==> src/rtl/load_store_unit_pkg.sv <==
// Shared encodings for the load/store unit: memory_type / memory_rw decode
// values, FSM state codes and the alignment check used by the trap build.
// No ports; imported by lsu_lane_align and load_store_unit.
package load_store_unit_pkg;

    // memory_type encodings (access width / signedness)
    localparam logic [3:0] MT_X  = 4'd0;
    localparam logic [3:0] MT_B  = 4'd1;
    localparam logic [3:0] MT_H  = 4'd2;
    localparam logic [3:0] MT_W  = 4'd3;
    localparam logic [3:0] MT_BU = 4'd4;
    localparam logic [3:0] MT_HU = 4'd5;

    // memory_rw encodings
    localparam logic [1:0] M_X = 2'd0;
    localparam logic [1:0] M_R = 2'd1;
    localparam logic [1:0] M_W = 2'd2;

    typedef enum logic [1:0] {
        LSU_IDLE = 2'd0,
        LSU_REQ  = 2'd1,
        LSU_DONE = 2'd2
    } lsu_state_e;

    // Halves must sit on a 2-byte boundary, words on a 4-byte boundary.
    // Anything that is not a byte or half access is handled as a word.
    function automatic logic is_misaligned(input logic [3:0] mt, input logic [1:0] lo);
        logic mis;
        case (mt)
            MT_B, MT_BU: mis = 1'b0;
            MT_H, MT_HU: mis = lo[0];
            default:     mis = (lo != 2'b00);
        endcase
        return mis;
    endfunction

endpackage

==> src/rtl/lsu_lane_align.sv <==
// Purpose: byte-lane steering for the LSU (strobes, store replication, load extract/extend).
// Latency: purely combinational.
// Backpressure: none; follows whatever type/address the parent presents.
// Ports: memory_type, addr_lo (byte offset in word), store_data, rdata in;
//        wstrb, wdata (lane-replicated store), load_ext (extended load) out.
module lsu_lane_align
    import load_store_unit_pkg::*;
(
    input  logic [3:0]  memory_type,
    input  logic [1:0]  addr_lo,
    input  logic [31:0] store_data,
    input  logic [31:0] rdata,
    output logic [3:0]  wstrb,
    output logic [31:0] wdata,
    output logic [31:0] load_ext
);

    logic [7:0]  byte_sel;
    logic [15:0] half_sel;

    always_comb begin
        case (addr_lo)
            2'd0:    byte_sel = rdata[7:0];
            2'd1:    byte_sel = rdata[15:8];
            2'd2:    byte_sel = rdata[23:16];
            default: byte_sel = rdata[31:24];
        endcase
        // addr_lo[0] is deliberately ignored for halves: with no trap the
        // offending bit is dropped and the enclosing aligned half is used.
        half_sel = addr_lo[1] ? rdata[31:16] : rdata[15:0];
    end

    always_comb begin
        wstrb    = 4'hF;
        wdata    = store_data;
        load_ext = rdata;
        case (memory_type)
            MT_B, MT_BU: begin
                wstrb    = 4'b0001 << addr_lo;
                wdata    = {4{store_data[7:0]}};
                load_ext = (memory_type == MT_B) ? {{24{byte_sel[7]}}, byte_sel}
                                                 : {24'd0, byte_sel};
            end
            MT_H, MT_HU: begin
                wstrb    = 4'b0011 << {addr_lo[1], 1'b0};
                wdata    = {2{store_data[15:0]}};
                load_ext = (memory_type == MT_H) ? {{16{half_sel[15]}}, half_sel}
                                                 : {16'd0, half_sel};
            end
            default: begin
                // MT_W, and MT_X / unknown codes, move a full word
                wstrb    = 4'hF;
                wdata    = store_data;
                load_ext = rdata;
            end
        endcase
    end

endmodule

==> src/rtl/load_store_unit.sv <==
// Purpose: MEM-stage load/store unit: one word-aligned bus access per instruction.
// Latency: access seen cycle 0, mem_req from cycle 1, results pulse the cycle after mem_ack (min 3 cycles).
// Backpressure: stall held while IDLE-with-access or REQ; mem_req held until mem_ack or timeout.
// Ports: clk, reset (async, active-high); req_valid/memory_type/memory_rw/addr/store_data from decode;
//        stall, load_data, load_valid, bus_err, misaligned to pipeline; mem_* bus with mem_ack/mem_rdata.
// Optional build macro MISALIGN_TRAP_EN: trap misaligned H/W accesses without a bus cycle.
module load_store_unit
    import load_store_unit_pkg::*;
#(
    parameter int ADDR_W  = 32,
    parameter int TIMEOUT = 16
) (
    input  logic              clk,
    input  logic              reset,
    input  logic              req_valid,
    input  logic [3:0]        memory_type,
    input  logic [1:0]        memory_rw,
    input  logic [ADDR_W-1:0] addr,
    input  logic [31:0]       store_data,
    output logic              stall,
    output logic [31:0]       load_data,
    output logic              load_valid,
    output logic              bus_err,
    output logic              misaligned,
    output logic              mem_req,
    output logic              mem_we,
    output logic [ADDR_W-1:0] mem_addr,
    output logic [3:0]        mem_wstrb,
    output logic [31:0]       mem_wdata,
    input  logic              mem_ack,
    input  logic [31:0]       mem_rdata
);

    // Counter only needs to reach TIMEOUT-1.
    localparam int                CNT_W    = (TIMEOUT > 1) ? $clog2(TIMEOUT) : 1;
    localparam logic [CNT_W-1:0]  CNT_LAST = CNT_W'((TIMEOUT > 0) ? TIMEOUT - 1 : 0);

    lsu_state_e        state_q, state_d;
    logic [CNT_W-1:0]  cnt_q, cnt_d;
    logic [3:0]        mt_q;
    logic [1:0]        lo_q;
    logic              we_q;
    logic [ADDR_W-1:0] addr_q;
    logic [3:0]        wstrb_q;
    logic [31:0]       wdata_q;
    logic [31:0]       load_data_q, load_data_d;
    logic              load_valid_q, load_valid_d;
    logic              bus_err_q, bus_err_d;
    logic              mis_q, mis_d;
    logic              latch_en;

    logic              access;
    logic              mis_now;
    logic              expire;
    logic [3:0]        sel_mt;
    logic [1:0]        sel_lo;
    logic [3:0]        al_wstrb;
    logic [31:0]       al_wdata;
    logic [31:0]       al_load;

    assign access = req_valid && (memory_rw != M_X);
    assign expire = (TIMEOUT != 0) && (cnt_q == CNT_LAST);

`ifdef MISALIGN_TRAP_EN
    assign mis_now = is_misaligned(memory_type, addr[1:0]);
`else
    assign mis_now = 1'b0;
`endif

    // One aligner serves both ends of the access: live decode inputs while
    // IDLE (to build strobes/wdata for the latch), latched type/offset while
    // REQ (to extract the returning read data).
    assign sel_mt = (state_q == LSU_IDLE) ? memory_type : mt_q;
    assign sel_lo = (state_q == LSU_IDLE) ? addr[1:0]   : lo_q;

    lsu_lane_align u_align (
        .memory_type (sel_mt),
        .addr_lo     (sel_lo),
        .store_data  (store_data),
        .rdata       (mem_rdata),
        .wstrb       (al_wstrb),
        .wdata       (al_wdata),
        .load_ext    (al_load)
    );

    always_comb begin
        state_d      = state_q;
        cnt_d        = cnt_q;
        stall        = 1'b0;
        mem_req      = 1'b0;
        latch_en     = 1'b0;
        load_data_d  = load_data_q;
        load_valid_d = 1'b0;
        bus_err_d    = 1'b0;
        mis_d        = 1'b0;
        case (state_q)
            LSU_IDLE: begin
                if (access) begin
                    stall = 1'b1;
                    if (mis_now) begin
                        state_d     = LSU_DONE;
                        mis_d       = 1'b1;
                        load_data_d = 32'd0;
                    end else begin
                        state_d  = LSU_REQ;
                        latch_en = 1'b1;
                        cnt_d    = '0;
                    end
                end
            end
            LSU_REQ: begin
                stall   = 1'b1;
                mem_req = 1'b1;
                // ack is tested first so a late ack on the expiry cycle still wins
                if (mem_ack) begin
                    state_d      = LSU_DONE;
                    load_valid_d = !we_q;
                    load_data_d  = we_q ? 32'd0 : al_load;
                end else if (expire) begin
                    state_d     = LSU_DONE;
                    bus_err_d   = 1'b1;
                    load_data_d = 32'd0;
                end else begin
                    cnt_d = cnt_q + 1'b1;
                end
            end
            LSU_DONE: begin
                // pipeline advances at the end of this cycle; never relaunch from here
                state_d = LSU_IDLE;
            end
            default: state_d = LSU_IDLE;
        endcase
    end

    always_ff @(posedge clk or posedge reset) begin
        if (reset) begin
            state_q      <= LSU_IDLE;
            cnt_q        <= '0;
            load_data_q  <= 32'd0;
            load_valid_q <= 1'b0;
            bus_err_q    <= 1'b0;
            mis_q        <= 1'b0;
        end else begin
            state_q      <= state_d;
            cnt_q        <= cnt_d;
            load_data_q  <= load_data_d;
            load_valid_q <= load_valid_d;
            bus_err_q    <= bus_err_d;
            mis_q        <= mis_d;
        end
    end

    always_ff @(posedge clk or posedge reset) begin
        if (reset) begin
            mt_q    <= MT_X;
            lo_q    <= 2'd0;
            we_q    <= 1'b0;
            addr_q  <= '0;
            wstrb_q <= 4'd0;
            wdata_q <= 32'd0;
        end else if (latch_en) begin
            mt_q    <= memory_type;
            lo_q    <= addr[1:0];
            we_q    <= (memory_rw == M_W);
            addr_q  <= {addr[ADDR_W-1:2], 2'b00};
            wstrb_q <= al_wstrb;
            wdata_q <= al_wdata;
        end
    end

    // Bus fields come straight from the latch so they cannot move during REQ.
    assign mem_we     = we_q;
    assign mem_addr   = addr_q;
    assign mem_wstrb  = wstrb_q;
    assign mem_wdata  = wdata_q;
    assign load_data  = load_data_q;
    assign load_valid = load_valid_q;
    assign bus_err    = bus_err_q;
    assign misaligned = mis_q;

endmodule

==> config.mk <==
export PLATFORM = ihp-sg13g2
export DESIGN_NAME = load_store_unit
export DESIGN_NICKNAME = d
export VERILOG_FILES = /design/src/rtl/load_store_unit_pkg.sv /design/src/rtl/lsu_lane_align.sv /design/src/rtl/load_store_unit.sv
export SDC_FILE = /design/constraint.sdc
export NUM_CORES = 1
export LEC_CHECK = 0
export ABC_AREA = 1
export BUFFER_PORTS_ARGS = -buffer_cell sg13g2_buf_2
export CAP_MARGIN = 10
export CORE_UTILIZATION = 39
export CTS_BUF_LIST = sg13g2_buf_16
export DETAILED_ROUTE_END_ITERATION = 10
export PLACE_DENSITY = 0.68
export SLEW_MARGIN = 20
export SYNTH_ARGS = -nofsm -noshare
export SYNTH_HDL_FRONTEND = slang
export SYNTH_SLANG_ARGS = --single-unit
export TNS_END_PERCENT = 50
==> constraint.sdc <==
create_clock -name clk -period 2.9 [get_ports clk]
set_clock_uncertainty 0.2 [all_clocks]
set_input_delay 0.58 -clock clk [delete_from_list [all_inputs] [get_ports clk]]
set_output_delay 0.58 -clock clk [all_outputs]
set_load 0.05 [all_outputs]
==> results by group, run 1 <==
Critical path
  • Critical-path maximum fanout: 8
  • Critical path cell sequence: nor2_2 > buf_1 > nand2_1 > nand2_1 > nor2_1 > nand2_1 > nand2_1 > inv_1 > buf_1 > buf_1 > nor2_1 > a21oi_1 > nand2_1 > nand2_1 > nand2_1
  • Critical Path Start Type: register
  • Worst path most repeated cell: nand2_1
  • Largest stage delay, worst path: about 200 ps
  • Required @ worst endpoint: 2860 ps
  • Delay-heaviest family, CP: simple AND/OR/NAND/NOR gates
  • CP Capture Type: register
  • Arrival @ worst endpoint: 2050 ps
  • Crit-path slowest cell: buf_1
  • Crit Path Class: register to register
  • CP Buf/Inv Count: 4

Worst hold path
  • Hold WC Path Type: register to register

Routing
  • Via/cell ratio: 5.44
  • Wire per inst: between 20 and 30 microns
  • Drt drc: 0
  • DR pass1 iterations: 4
  • Initial DRC count: 259
  • WL final: 25200 microns
  • Routed Antenna Nets: 0
  • Vias: about 5000

Power and ir drop
  • Power density cells: 630 nW/um^2
  • LEAKAGE: 766 nW
  • Worst IR Drop VDD: 0.00667 V
  • Tot Pwr: 0.00896 W

Status
  • Failing checks: max-fanout violations
  • Outcome: finished with violations

Finish
  • Antenna diode count: 0
  • Area growth syn-to-layout: 44.1%
  • Final design area excluding fillers: ~14000 sq um
  • # fillers: 1321
  • Final Util: 57.9%
  • Share of cells above drive strength 1: 29.8%
  • Fin nets: 1011

Synth
  • Synth area leaders: dfrbpq_1 (56%), nand2_1 (15%), mux2_1 (6.1%), a21oi_1 (4.3%), nor2_1 (3.2%)
  • Sequential share of the synthesized area: between 50 and 60%
  • Syn Std Cell Area: 9860 sq um
  • Syn Inst Count: 618
  • Syn. warnings: 1
  • Most frequent cells after synthesis: nand2_1 (202), dfrbpq_1 (113), inv_1 (50)
  • Area fraction of the dominant cell type after synthesis: 56.1%
  • Most common flop cell mapped by yosys: dfrbpq_1
  • Top-count cell post-synth: nand2_1
  • FF+latch count, synth: 113
  • Area leader, netlist: dfrbpq_1
  • Syn Area/Cell: ~16 sq um
  • Library cells used by synthesis: 22

Clock network
  • CTS tree: done
  • CTS Sinks: 113
  • CTS Buffer Depth: 3
  • CTS Buf Count: 49
  • Root Driver: buf_16
  • H-tree depth: 5
  • CTS Hold Buffers Added: 0
  • Postcts setup bufs: 0
  • Post-cts resize count: 0
  • Skew-Pair Late Insertion Delay: 280 ps
  • Clk slew on worst S/H paths: 20 ps

Floorplan
  • Well tap count: 0
  • Die ar.: 37600 sq um
  • Initial Util: 40.2%
  • Site row count: 41
  • Die Y: 194 microns
  • Io pins: 212
  • Core ar.: 24500 sq um
  • Die width: 194 microns

STA
  • Slew Viols, Final: 0
  • Least-Margin Pin Slew: roughly 630 ps
  • Final setup viols: 0
  • Period utilization: a little under three quarters
  • Final Hold Viols: 0
  • Max-fanout violation count: 1
  • Post-layout min period: 2090 ps
  • RSZ-0062 raised after global routing: no
  • Achievable frequency: 479 MHz
  • Slew HR: 74.8%
  • Setup TNS: 0 ps

Global routing
  • Grt ovf: 0
  • Largest net degree at the start of global routing: 17
  • Gr usage total: 8.77%
  • Initial antenna violation count: 0
  • Vias in the first global route: around 5300
  • First-pass GRT wire length: 36600 microns

Placed design
  • Post-DP HPWL: ~20000 microns
  • Gpl congestion: 0.566
  • Post-DP Area: between 10000 and 15000 sq um
  • IO Port Bufs: 208

Job
  • # Max-Cap Violations: 0
## routing by layer
metal / track usage (%) / wire length [microns]
Metal5: 0 / 0
Metal4: 0.142 / 411
Metal3: 14.3 / 11300
Metal2: 21.4 / 13500
## where the power goes
group	switching, W	total [W]	internal (W)
Sequential	0.000218	0.00318	0.00296
Combinational	0.00178	0.00253	0.000750
Clock	0.000794	0.00325	0.00246
Total	0.00279	0.00896	0.00617
## kinds of logic (layout without fill, tap and decap cells)
group,after synthesis,count (layout),synth area share (%)
and+or+nand+nor,292,292,22.8
AOI/OAI and AO/OA,92,92,8.90
other,1,3,0.0736
DFF,113,113,56.1
muxes,33,33,6.07
buffers and inverters,87,385,6.05
## area by class of cell
class	count	area, sq um	share of cell area, %
Clock inverter	15	81.6	0.574
Timing Repair Buffer	268	2340	16.4
Tie cell	3	21.8	0.153
Sequential cell	113	5540	38.9
Inverter	53	296	2.08
Multi-Input combinational cell	417	3720	26.2
Clock buffer	49	2220	15.6
## worst min-delay path: stages, from the launching register on
cell      delay (ps)
dfrbpq_1         170
nand2_1           40
o21ai_1           40
## registers in the layout (all words and copies together), names as in the netlist
signal      count
mem_we          1
state_q         2
mem_wstrb       4
mem_addr       30
load_data      32
bus_err         1
load_valid      1
mem_wdata      32
mt_q            4
cnt_q           4
lo_q            2
## final timing paths
kind                              start       endpoint  slack (ps)  depth (start not counted)
setup / recovery             state_q[1]   load_data[3]         810                         15
hold / removal             mem_wdata[2]   mem_wdata[2]          90                          2
setup reg to reg             state_q[1]   load_data[3]         810                         15
hold reg to reg            mem_wdata[2]   mem_wdata[2]          90                          2
max in group asynchronous         reset  load_data[28]        1420                          5
min in group asynchronous         reset   mem_wstrb[3]         370                          2
## through the flow
step	worst slack, ps	std cells	hold slack, ps
3_3_place_gp	724	854	75.1
2_1_floorplan	660	620	64.6
6_report	814	918	87.7
4_1_cts	833	918	92.4
5_1_grt	617	918	105
3_5_place_dp	687	854	81.6
## layout by cell type, fill, tap and decap left out, drive strengths merged
master / n
o21ai: 21
nand2: 206
mux2: 33
nor4: 1
inv: 68
nand2b: 5
nand3: 10
buf: 317
tielo: 3
dfrbpq: 113
a21oi: 47
nand3b: 7
nor2b: 6
nor2: 47
a22oi: 24
nor3: 10
Note: power is estimated with default switching activity, not from simulation.
==> run 2: changes to the inputs <==
clock period = 1.83 ns   (was 2.9 ns; I/O delays follow)
==> run 2 against run 1 <==
  * The run still ends with max-fanout violations unresolved
  * Global-route usage fell by 0.12 points
  * Hold slack got worse by 25 ps
  * Die area did not move
  * Combinational power rose by 63%
==> results by group, run 2 (synthesis results as in run 1) <==
Status
  • Outcome: finished with violations
  • Failing checks: max-fanout violations

Placed design
  • Post-DP Area: ~12000 sq um
  • Post-DP HPWL: roughly 20000 microns
  • IO Port Bufs: 208
  • Pre-CTS setup slack: 13.3 ps
  • Gpl congestion: 0.563

STA
  • Final Hold Viols: 0
  • Achievable frequency: 578 MHz
  • Period utilization: between 90 and 100%
  • Final worst slack: 99.4 ps
  • Post-layout min period: 1730 ps
  • RSZ-0062 raised after global routing: yes
  • Setup TNS: 0 ps
  • Final setup viols: 0
  • Slew Viols, Final: 0
  • Slew HR: just under 90%
  • Least-Margin Pin Slew: 283 ps
  • Hold Slack: 62.4 ps
  • Max-fanout violation count: 1

Power and ir drop
  • Gate power share: between 20 and 30%
  • Int Power: about 0.0099 W
  • Switching Power: about 0.0044 W
  • Worst IR Drop VDD: 0.0184 V
  • Sw Share: 30.9%
  • Flop pwr share: 35.3%
  • LEAKAGE: 754 nW
  • Power density cells: 988 nW/um^2
  • Part of the power in the clock network: a little over a third

Clock network
  • Root Driver: buf_16
  • CTS Buffer Depth: 3
  • Clk slew on worst S/H paths: 20 ps
  • H-tree depth: 5
  • Skew-Pair Late Insertion Delay: 290 ps
  • CTS Buf Count: 49
  • CTS tree: done
  • CTS Sinks: ~110

Routing
  • Wire per inst: 26.3 microns
  • Metal2 Wirelength: 13200 microns
  • Via/cell ratio: 5.42
  • Metal3 wire len: 11100 microns
  • Routed Antenna Nets: 0
  • Vias: between 5000 and 6000
  • WL final: 24800 microns
  • Routed Metal4 length: 457 microns
  • Initial DRC count: 264
  • Drt drc: 0
  • DR pass1 iterations: 4

Floorplan
  • Well tap count: 0
  • Core ar.: 24500 sq um
  • Site row count: 41
  • Die width: roughly 190 microns
  • Initial Util: 40.2%
  • Io pins: approximately 210
  • Die Y: 194 microns
  • Die ar.: around 38000 sq um

Critical path
  • Critical Path Start Type: register
  • R2r setup slk: 100 ps
  • Worst path most repeated cell: nand2_1
  • Crit Path Class: register to register
  • CP Capture Type: register
  • Crit-path slowest cell: dfrbpq_1
  • R2R Path End: mem_wdata[16]
  • Reg2reg start: state_q[1]
  • R2R depth: 13
  • Largest stage delay, worst path: 190 ps
  • Required @ worst endpoint: 1780 ps
  • Critical path cell sequence: nor2_2 > buf_4 > nand2_1 > nand2_1 > nor2_1 > nand2_1 > nand2_1 > nor2_1 > buf_8 > inv_2 > buf_2 > a21oi_1 > a22oi_1
  • Critical-path maximum fanout: 8
  • Arrival @ worst endpoint: 1680 ps

Finish
  • Share of cells above drive strength 1: 30.3%
  • Area growth syn-to-layout: 46.7%
  • Most common cell after layout, fill and taps aside: buf_2
  • Antenna diode count: 0
  • Fin nets: about 1000
  • Final design area excluding fillers: 14500 sq um
  • Most frequent cells in the layout: buf_2 (218), nand2_1 (201), dfrbpq_1 (113)
  • Final Util: between 50% and 60%
  • # fillers: 1304

Global routing
  • Gr usage total: 8.65%
  • Initial antenna violation count: 0
  • Largest net degree at the start of global routing: 17
  • First-pass GRT wire length: 36700 microns
  • Vias in the first global route: 5470
  • Grt ovf: 0

Worst hold path
  • Hold EP: mem_wdata[22]
  • Worst Hold Launch: store_data[22]
  • Hold WC Path Type: input pin to register
  • Min-Delay Path Depth: 3

Job
  • # Max-Cap Violations: 0
-- run 2: cell types whose count changed in the layout (fill, tap and decap cells not counted), sizes merged --
cell,change
buf,+22
dlygate4sd3,+1
-- run 2: how the worst max path moves through the flow --
stage | startpoint | to | slack (ps) | depth (start not counted)
CTS | state_q[0] | mem_wdata[16] | 50 | 13
global placement | memory_type[1] | load_data[13] | 40 | 14
global route | state_q[1] | mem_wdata[28] | -50 | 13
finish | state_q[1] | mem_wdata[16] | 100 | 13
floorplan | memory_rw[0] | stall | 20 | 7
detailed placement | memory_type[1] | mem_wdata[13] | 10 | 12
-- run 2: final cells by class --
type / instances / area, sq um / area share, %
Multi-Input combinational cell: 417 / 3730 / 25.8
Timing Repair Buffer: 291 / 2580 / 17.8
Inverter: 53 / 296 / 2.04
Tie cell: 3 / 21.8 / 0.151
Clock inverter: 15 / 81.6 / 0.564
Sequential cell: 113 / 5540 / 38.3
Clock buffer: 49 / 2220 / 15.4
-- run 2: worst max-delay path, delay by kind of cell (launching register included) --
family | cells | cell delay [ps]
buffers and inverters | 4 | 440
flip-flops | 1 | 190
AO/OA/AOI/OAI | 2 | 170
AND/OR/NAND/NOR | 7 | 580
-- run 2: power groups by stage --
stage	clock, W	combinational (W)	sequential, W
final	0.00512	0.00413	0.00504
after global routing	0.00531	0.00444	0.00511
after CTS	0.00517	0.00413	0.00505
after detailed placement	0	0.00411	0.00505
after global placement	0	0.00407	0.00504
after floorplan	0	0.00130	0.00649
-- run 2: through the flow --
stage / power (W) / cells
finish: 0.0143 / 941
global route: 0.0149 / 941
global placement: 0.00912 / 874
detailed placement: 0.00916 / 874
CTS: 0.0143 / 938
floorplan: 0.00779 / 620
-- run 2: timing repair --
item,CTS,global route
hold endpoints to repair,0,1
endpoints found under the setup margin,0,32
resized for setup,0,5
hold buffers,0,1
setup buffers,0,2
-- run 2: layer usage --
metal	global-route usage (%)	part of all wire, %
Metal2	21.0	53
Metal3	14.2	45
Metal4	0.0591	1.8
Metal5	0	0
==> run 3: changes to the inputs <==
ABC_AREA = default   (was 1)
==> run 3 against run 2 <==
  * Register-to-register slack better by 30 ps
  * Setup slack worse by 29 ps
  * Critical endpoint is now stall
  * Die area shrank 0.86%
  * Combinational power shrank 9.4%
  * Via count is 9.0% lower
  * Core utilization shrank 0.41 points
  * The run still ends with max-fanout violations unresolved
  * First-iteration DRC count grew 4.9%
  * Routed wire length decreased by 2.6%
  * Critical path type is now input pin to output pin
  * Clock power about the same
  * Sequential cell count unchanged
==> results by group, run 3 <==
Status
  • Outcome: finished with violations
  • Failing checks: max-fanout violations

Power and ir drop
  • Part of the power in the clock network: 36.8%
  • Int Power: 0.00987 W
  • Sw Share: 29.0%
  • Flop pwr share: a little over a third
  • Gate power share: 26.9%
  • Switching Power: 0.00403 W
  • LEAKAGE: 768 nW
  • Power density cells: 970 nW/um^2
  • Worst IR Drop VDD: between 0.015 and 0.02 V

Critical path
  • Required @ worst endpoint: 1260 ps
  • Crit Path Class: input pin to output pin
  • CP Capture Type: output pin
  • Delay-heaviest family, CP: buffers and inverters
  • Largest stage delay, worst path: 360 ps
  • Critical path cell sequence: dlygate4sd3_1 > buf_2 > nor2_1 > nand2b_1 > nand2_1 > buf_2
  • Critical-path maximum fanout: 2
  • R2R depth: 7
  • Crit-path slowest cell: dlygate4sd3_1
  • Arrival @ worst endpoint: 1190 ps
  • Critical Path Start Type: input pin
  • Worst path most repeated cell: buf_2
  • CP Buf/Inv Count: 3
  • Levels on crit path: 6

STA
  • RSZ-0062 raised after global routing: no
  • Hold Slack: 61.6 ps
  • Achievable frequency: 568 MHz
  • Max-fanout violation count: 1
  • Slew HR: 88.7%
  • Final Hold Viols: 0
  • Period utilization: 96.2%
  • Post-layout min period: around 1800 ps
  • Least-Margin Pin Slew: between 200 and 300 ps
  • Slew Viols, Final: 0
  • Setup TNS: 0 ps
  • Final setup viols: 0

Finish
  • Fin nets: 879
  • Most frequent cells in the layout: buf_2 (226), dfrbpq_1 (113), mux2_1 (82)
  • Antenna diode count: 0
  • Most common cell after layout, fill and taps aside: buf_2
  • Final Util: 58.5%
  • Share of cells above drive strength 1: 37.5%
  • Area growth syn-to-layout: 46.7%

Floorplan
  • Site row count: 41
  • Core ar.: 24500 sq um
  • Die Y: 193 microns
  • Io pins: 212
  • Well tap count: 0
  • Die width: 193 microns
  • Initial Util: between 30% and 40%
  • Die ar.: ~37000 sq um

Global routing
  • Grt ovf: 0
  • Gr usage total: approximately 8.5%
  • Largest net degree at the start of global routing: 17
  • First-pass GRT wire length: 35900 microns
  • Vias in the first global route: around 5000
  • Initial antenna violation count: 0

Routing
  • WL final: 24100 microns
  • Wire per inst: 30.7 microns
  • Metal2 Wirelength: roughly 13000 microns
  • Via/cell ratio: 5.91
  • Metal3 wire len: 10600 microns
  • Drt drc: 0
  • Routed Metal4 length: approximately 430 microns
  • DR pass1 iterations: 4
  • Initial DRC count: 277
  • Routed Antenna Nets: 0
  • Vias: 4644

Worst hold path
  • Hold WC Path Type: input pin to register
  • Min-Delay Path Depth: 2

Synth
  • Most common flop cell mapped by yosys: dfrbpq_1
  • Syn Area/Cell: 20.5 sq um
  • FF+latch count, synth: 113
  • Syn Std Cell Area: 9760 sq um
  • Syn Inst Count: 476
  • Area leader, netlist: dfrbpq_1
  • Sequential share of the synthesized area: between 50% and 60%
  • Library cells used by synthesis: 30
  • Area fraction of the dominant cell type after synthesis: 56.7%
  • Syn. warnings: 1
  • Synth area leaders: dfrbpq_1 (57%), mux2_1 (15%), a22oi_1 (3.6%), nand2_1 (2.9%), nand3_1 (2.4%)
  • Most frequent cells after synthesis: dfrbpq_1 (113), mux2_1 (82), nand2_1 (39)
  • Top-count cell post-synth: dfrbpq_1

Placed design
  • Gpl congestion: 0.571
  • IO Port Bufs: 208
  • Post-DP HPWL: 19300 microns

Clock network
  • CTS Buf Count: 49
  • Root Driver: buf_16
  • H-tree depth: 5
  • CTS Sinks: 113
  • CTS tree: done
  • Clk slew on worst S/H paths: 20 ps
  • Skew-Pair Late Insertion Delay: 290 ps
  • CTS Buffer Depth: 3

Job
  • # Max-Cap Violations: 0
[run 3: logic make-up (layout without fill, tap and decap cells)]
logic type,after synthesis,count (layout),synth area share (%)
other cells,1,3,0.0744
simple gates,132,132,12.3
mux,83,83,15.6
flops,113,113,56.7
buf+inv,62,370,5.78
compound gates,81,81,8.91
xor+xnor,4,4,0.595
[run 3: layer usage]
| layer | global-route usage [%] | part of all wire (%) |
|---|---|---|
| Metal2 | 21.2 | 54 |
| Metal5 | 0 | 0 |
| Metal4 | 0 | 1.8 |
| Metal3 | 13.7 | 44 |
[run 3: power groups by stage]
stage | sequential (W) | clock (W) | combinational, W
global route | 0.00513 | 0.00531 | 0.00395
floorplan | 0.00645 | 0 | 0.00116
detailed placement | 0.00506 | 0 | 0.00375
CTS | 0.00505 | 0.00516 | 0.00375
global placement | 0.00503 | 0 | 0.00371
finish | 0.00504 | 0.00511 | 0.00374
[run 3: area by class of cell]
cell class              count  area (sq um)
tie cells                   3          21.8
inverters                  20           111
repair buffers            286          2690
clock inverters            15          81.6
flip-flops and latches    113          5540
fillers                  1270         10200
clock buffers              49          2220
multi-input cells         300          3660
[run 3: worst paths after layout]
path	from	endpoint	slack, ps
max	memory_rw[0]	stall	70
min	addr[25]	mem_addr[25]	60
max reg2reg	state_q[0]	load_data[20]	130
min reg2reg	mem_wdata[28]	mem_wdata[28]	80
max in group asynchronous	reset	mem_wdata[19]	780
min in group asynchronous	reset	mem_wdata[5]	250
[run 3: per-stage QoR]
step	instance area [sq um]	total power [W]	setup slack, ps	std cells
floorplan	9780	0.00760	66.0	478
CTS	14200	0.0140	71.1	778
global route	14300	0.0144	8.53	786
finish	14300	0.0139	70.1	786
detailed placement	11900	0.00881	-20.6	714
global placement	11900	0.00874	17.1	714
[run 3: timing repair]
| item | 4_1_cts | 5_1_grt |
|---|---|---|
| hold endpoints to repair | 0 | 5 |
| resized for setup | 0 | 3 |
| setup endpoints to repair | 0 | 27 |
| hold buffers | 0 | 5 |
| setup buffers | 0 | 3 |
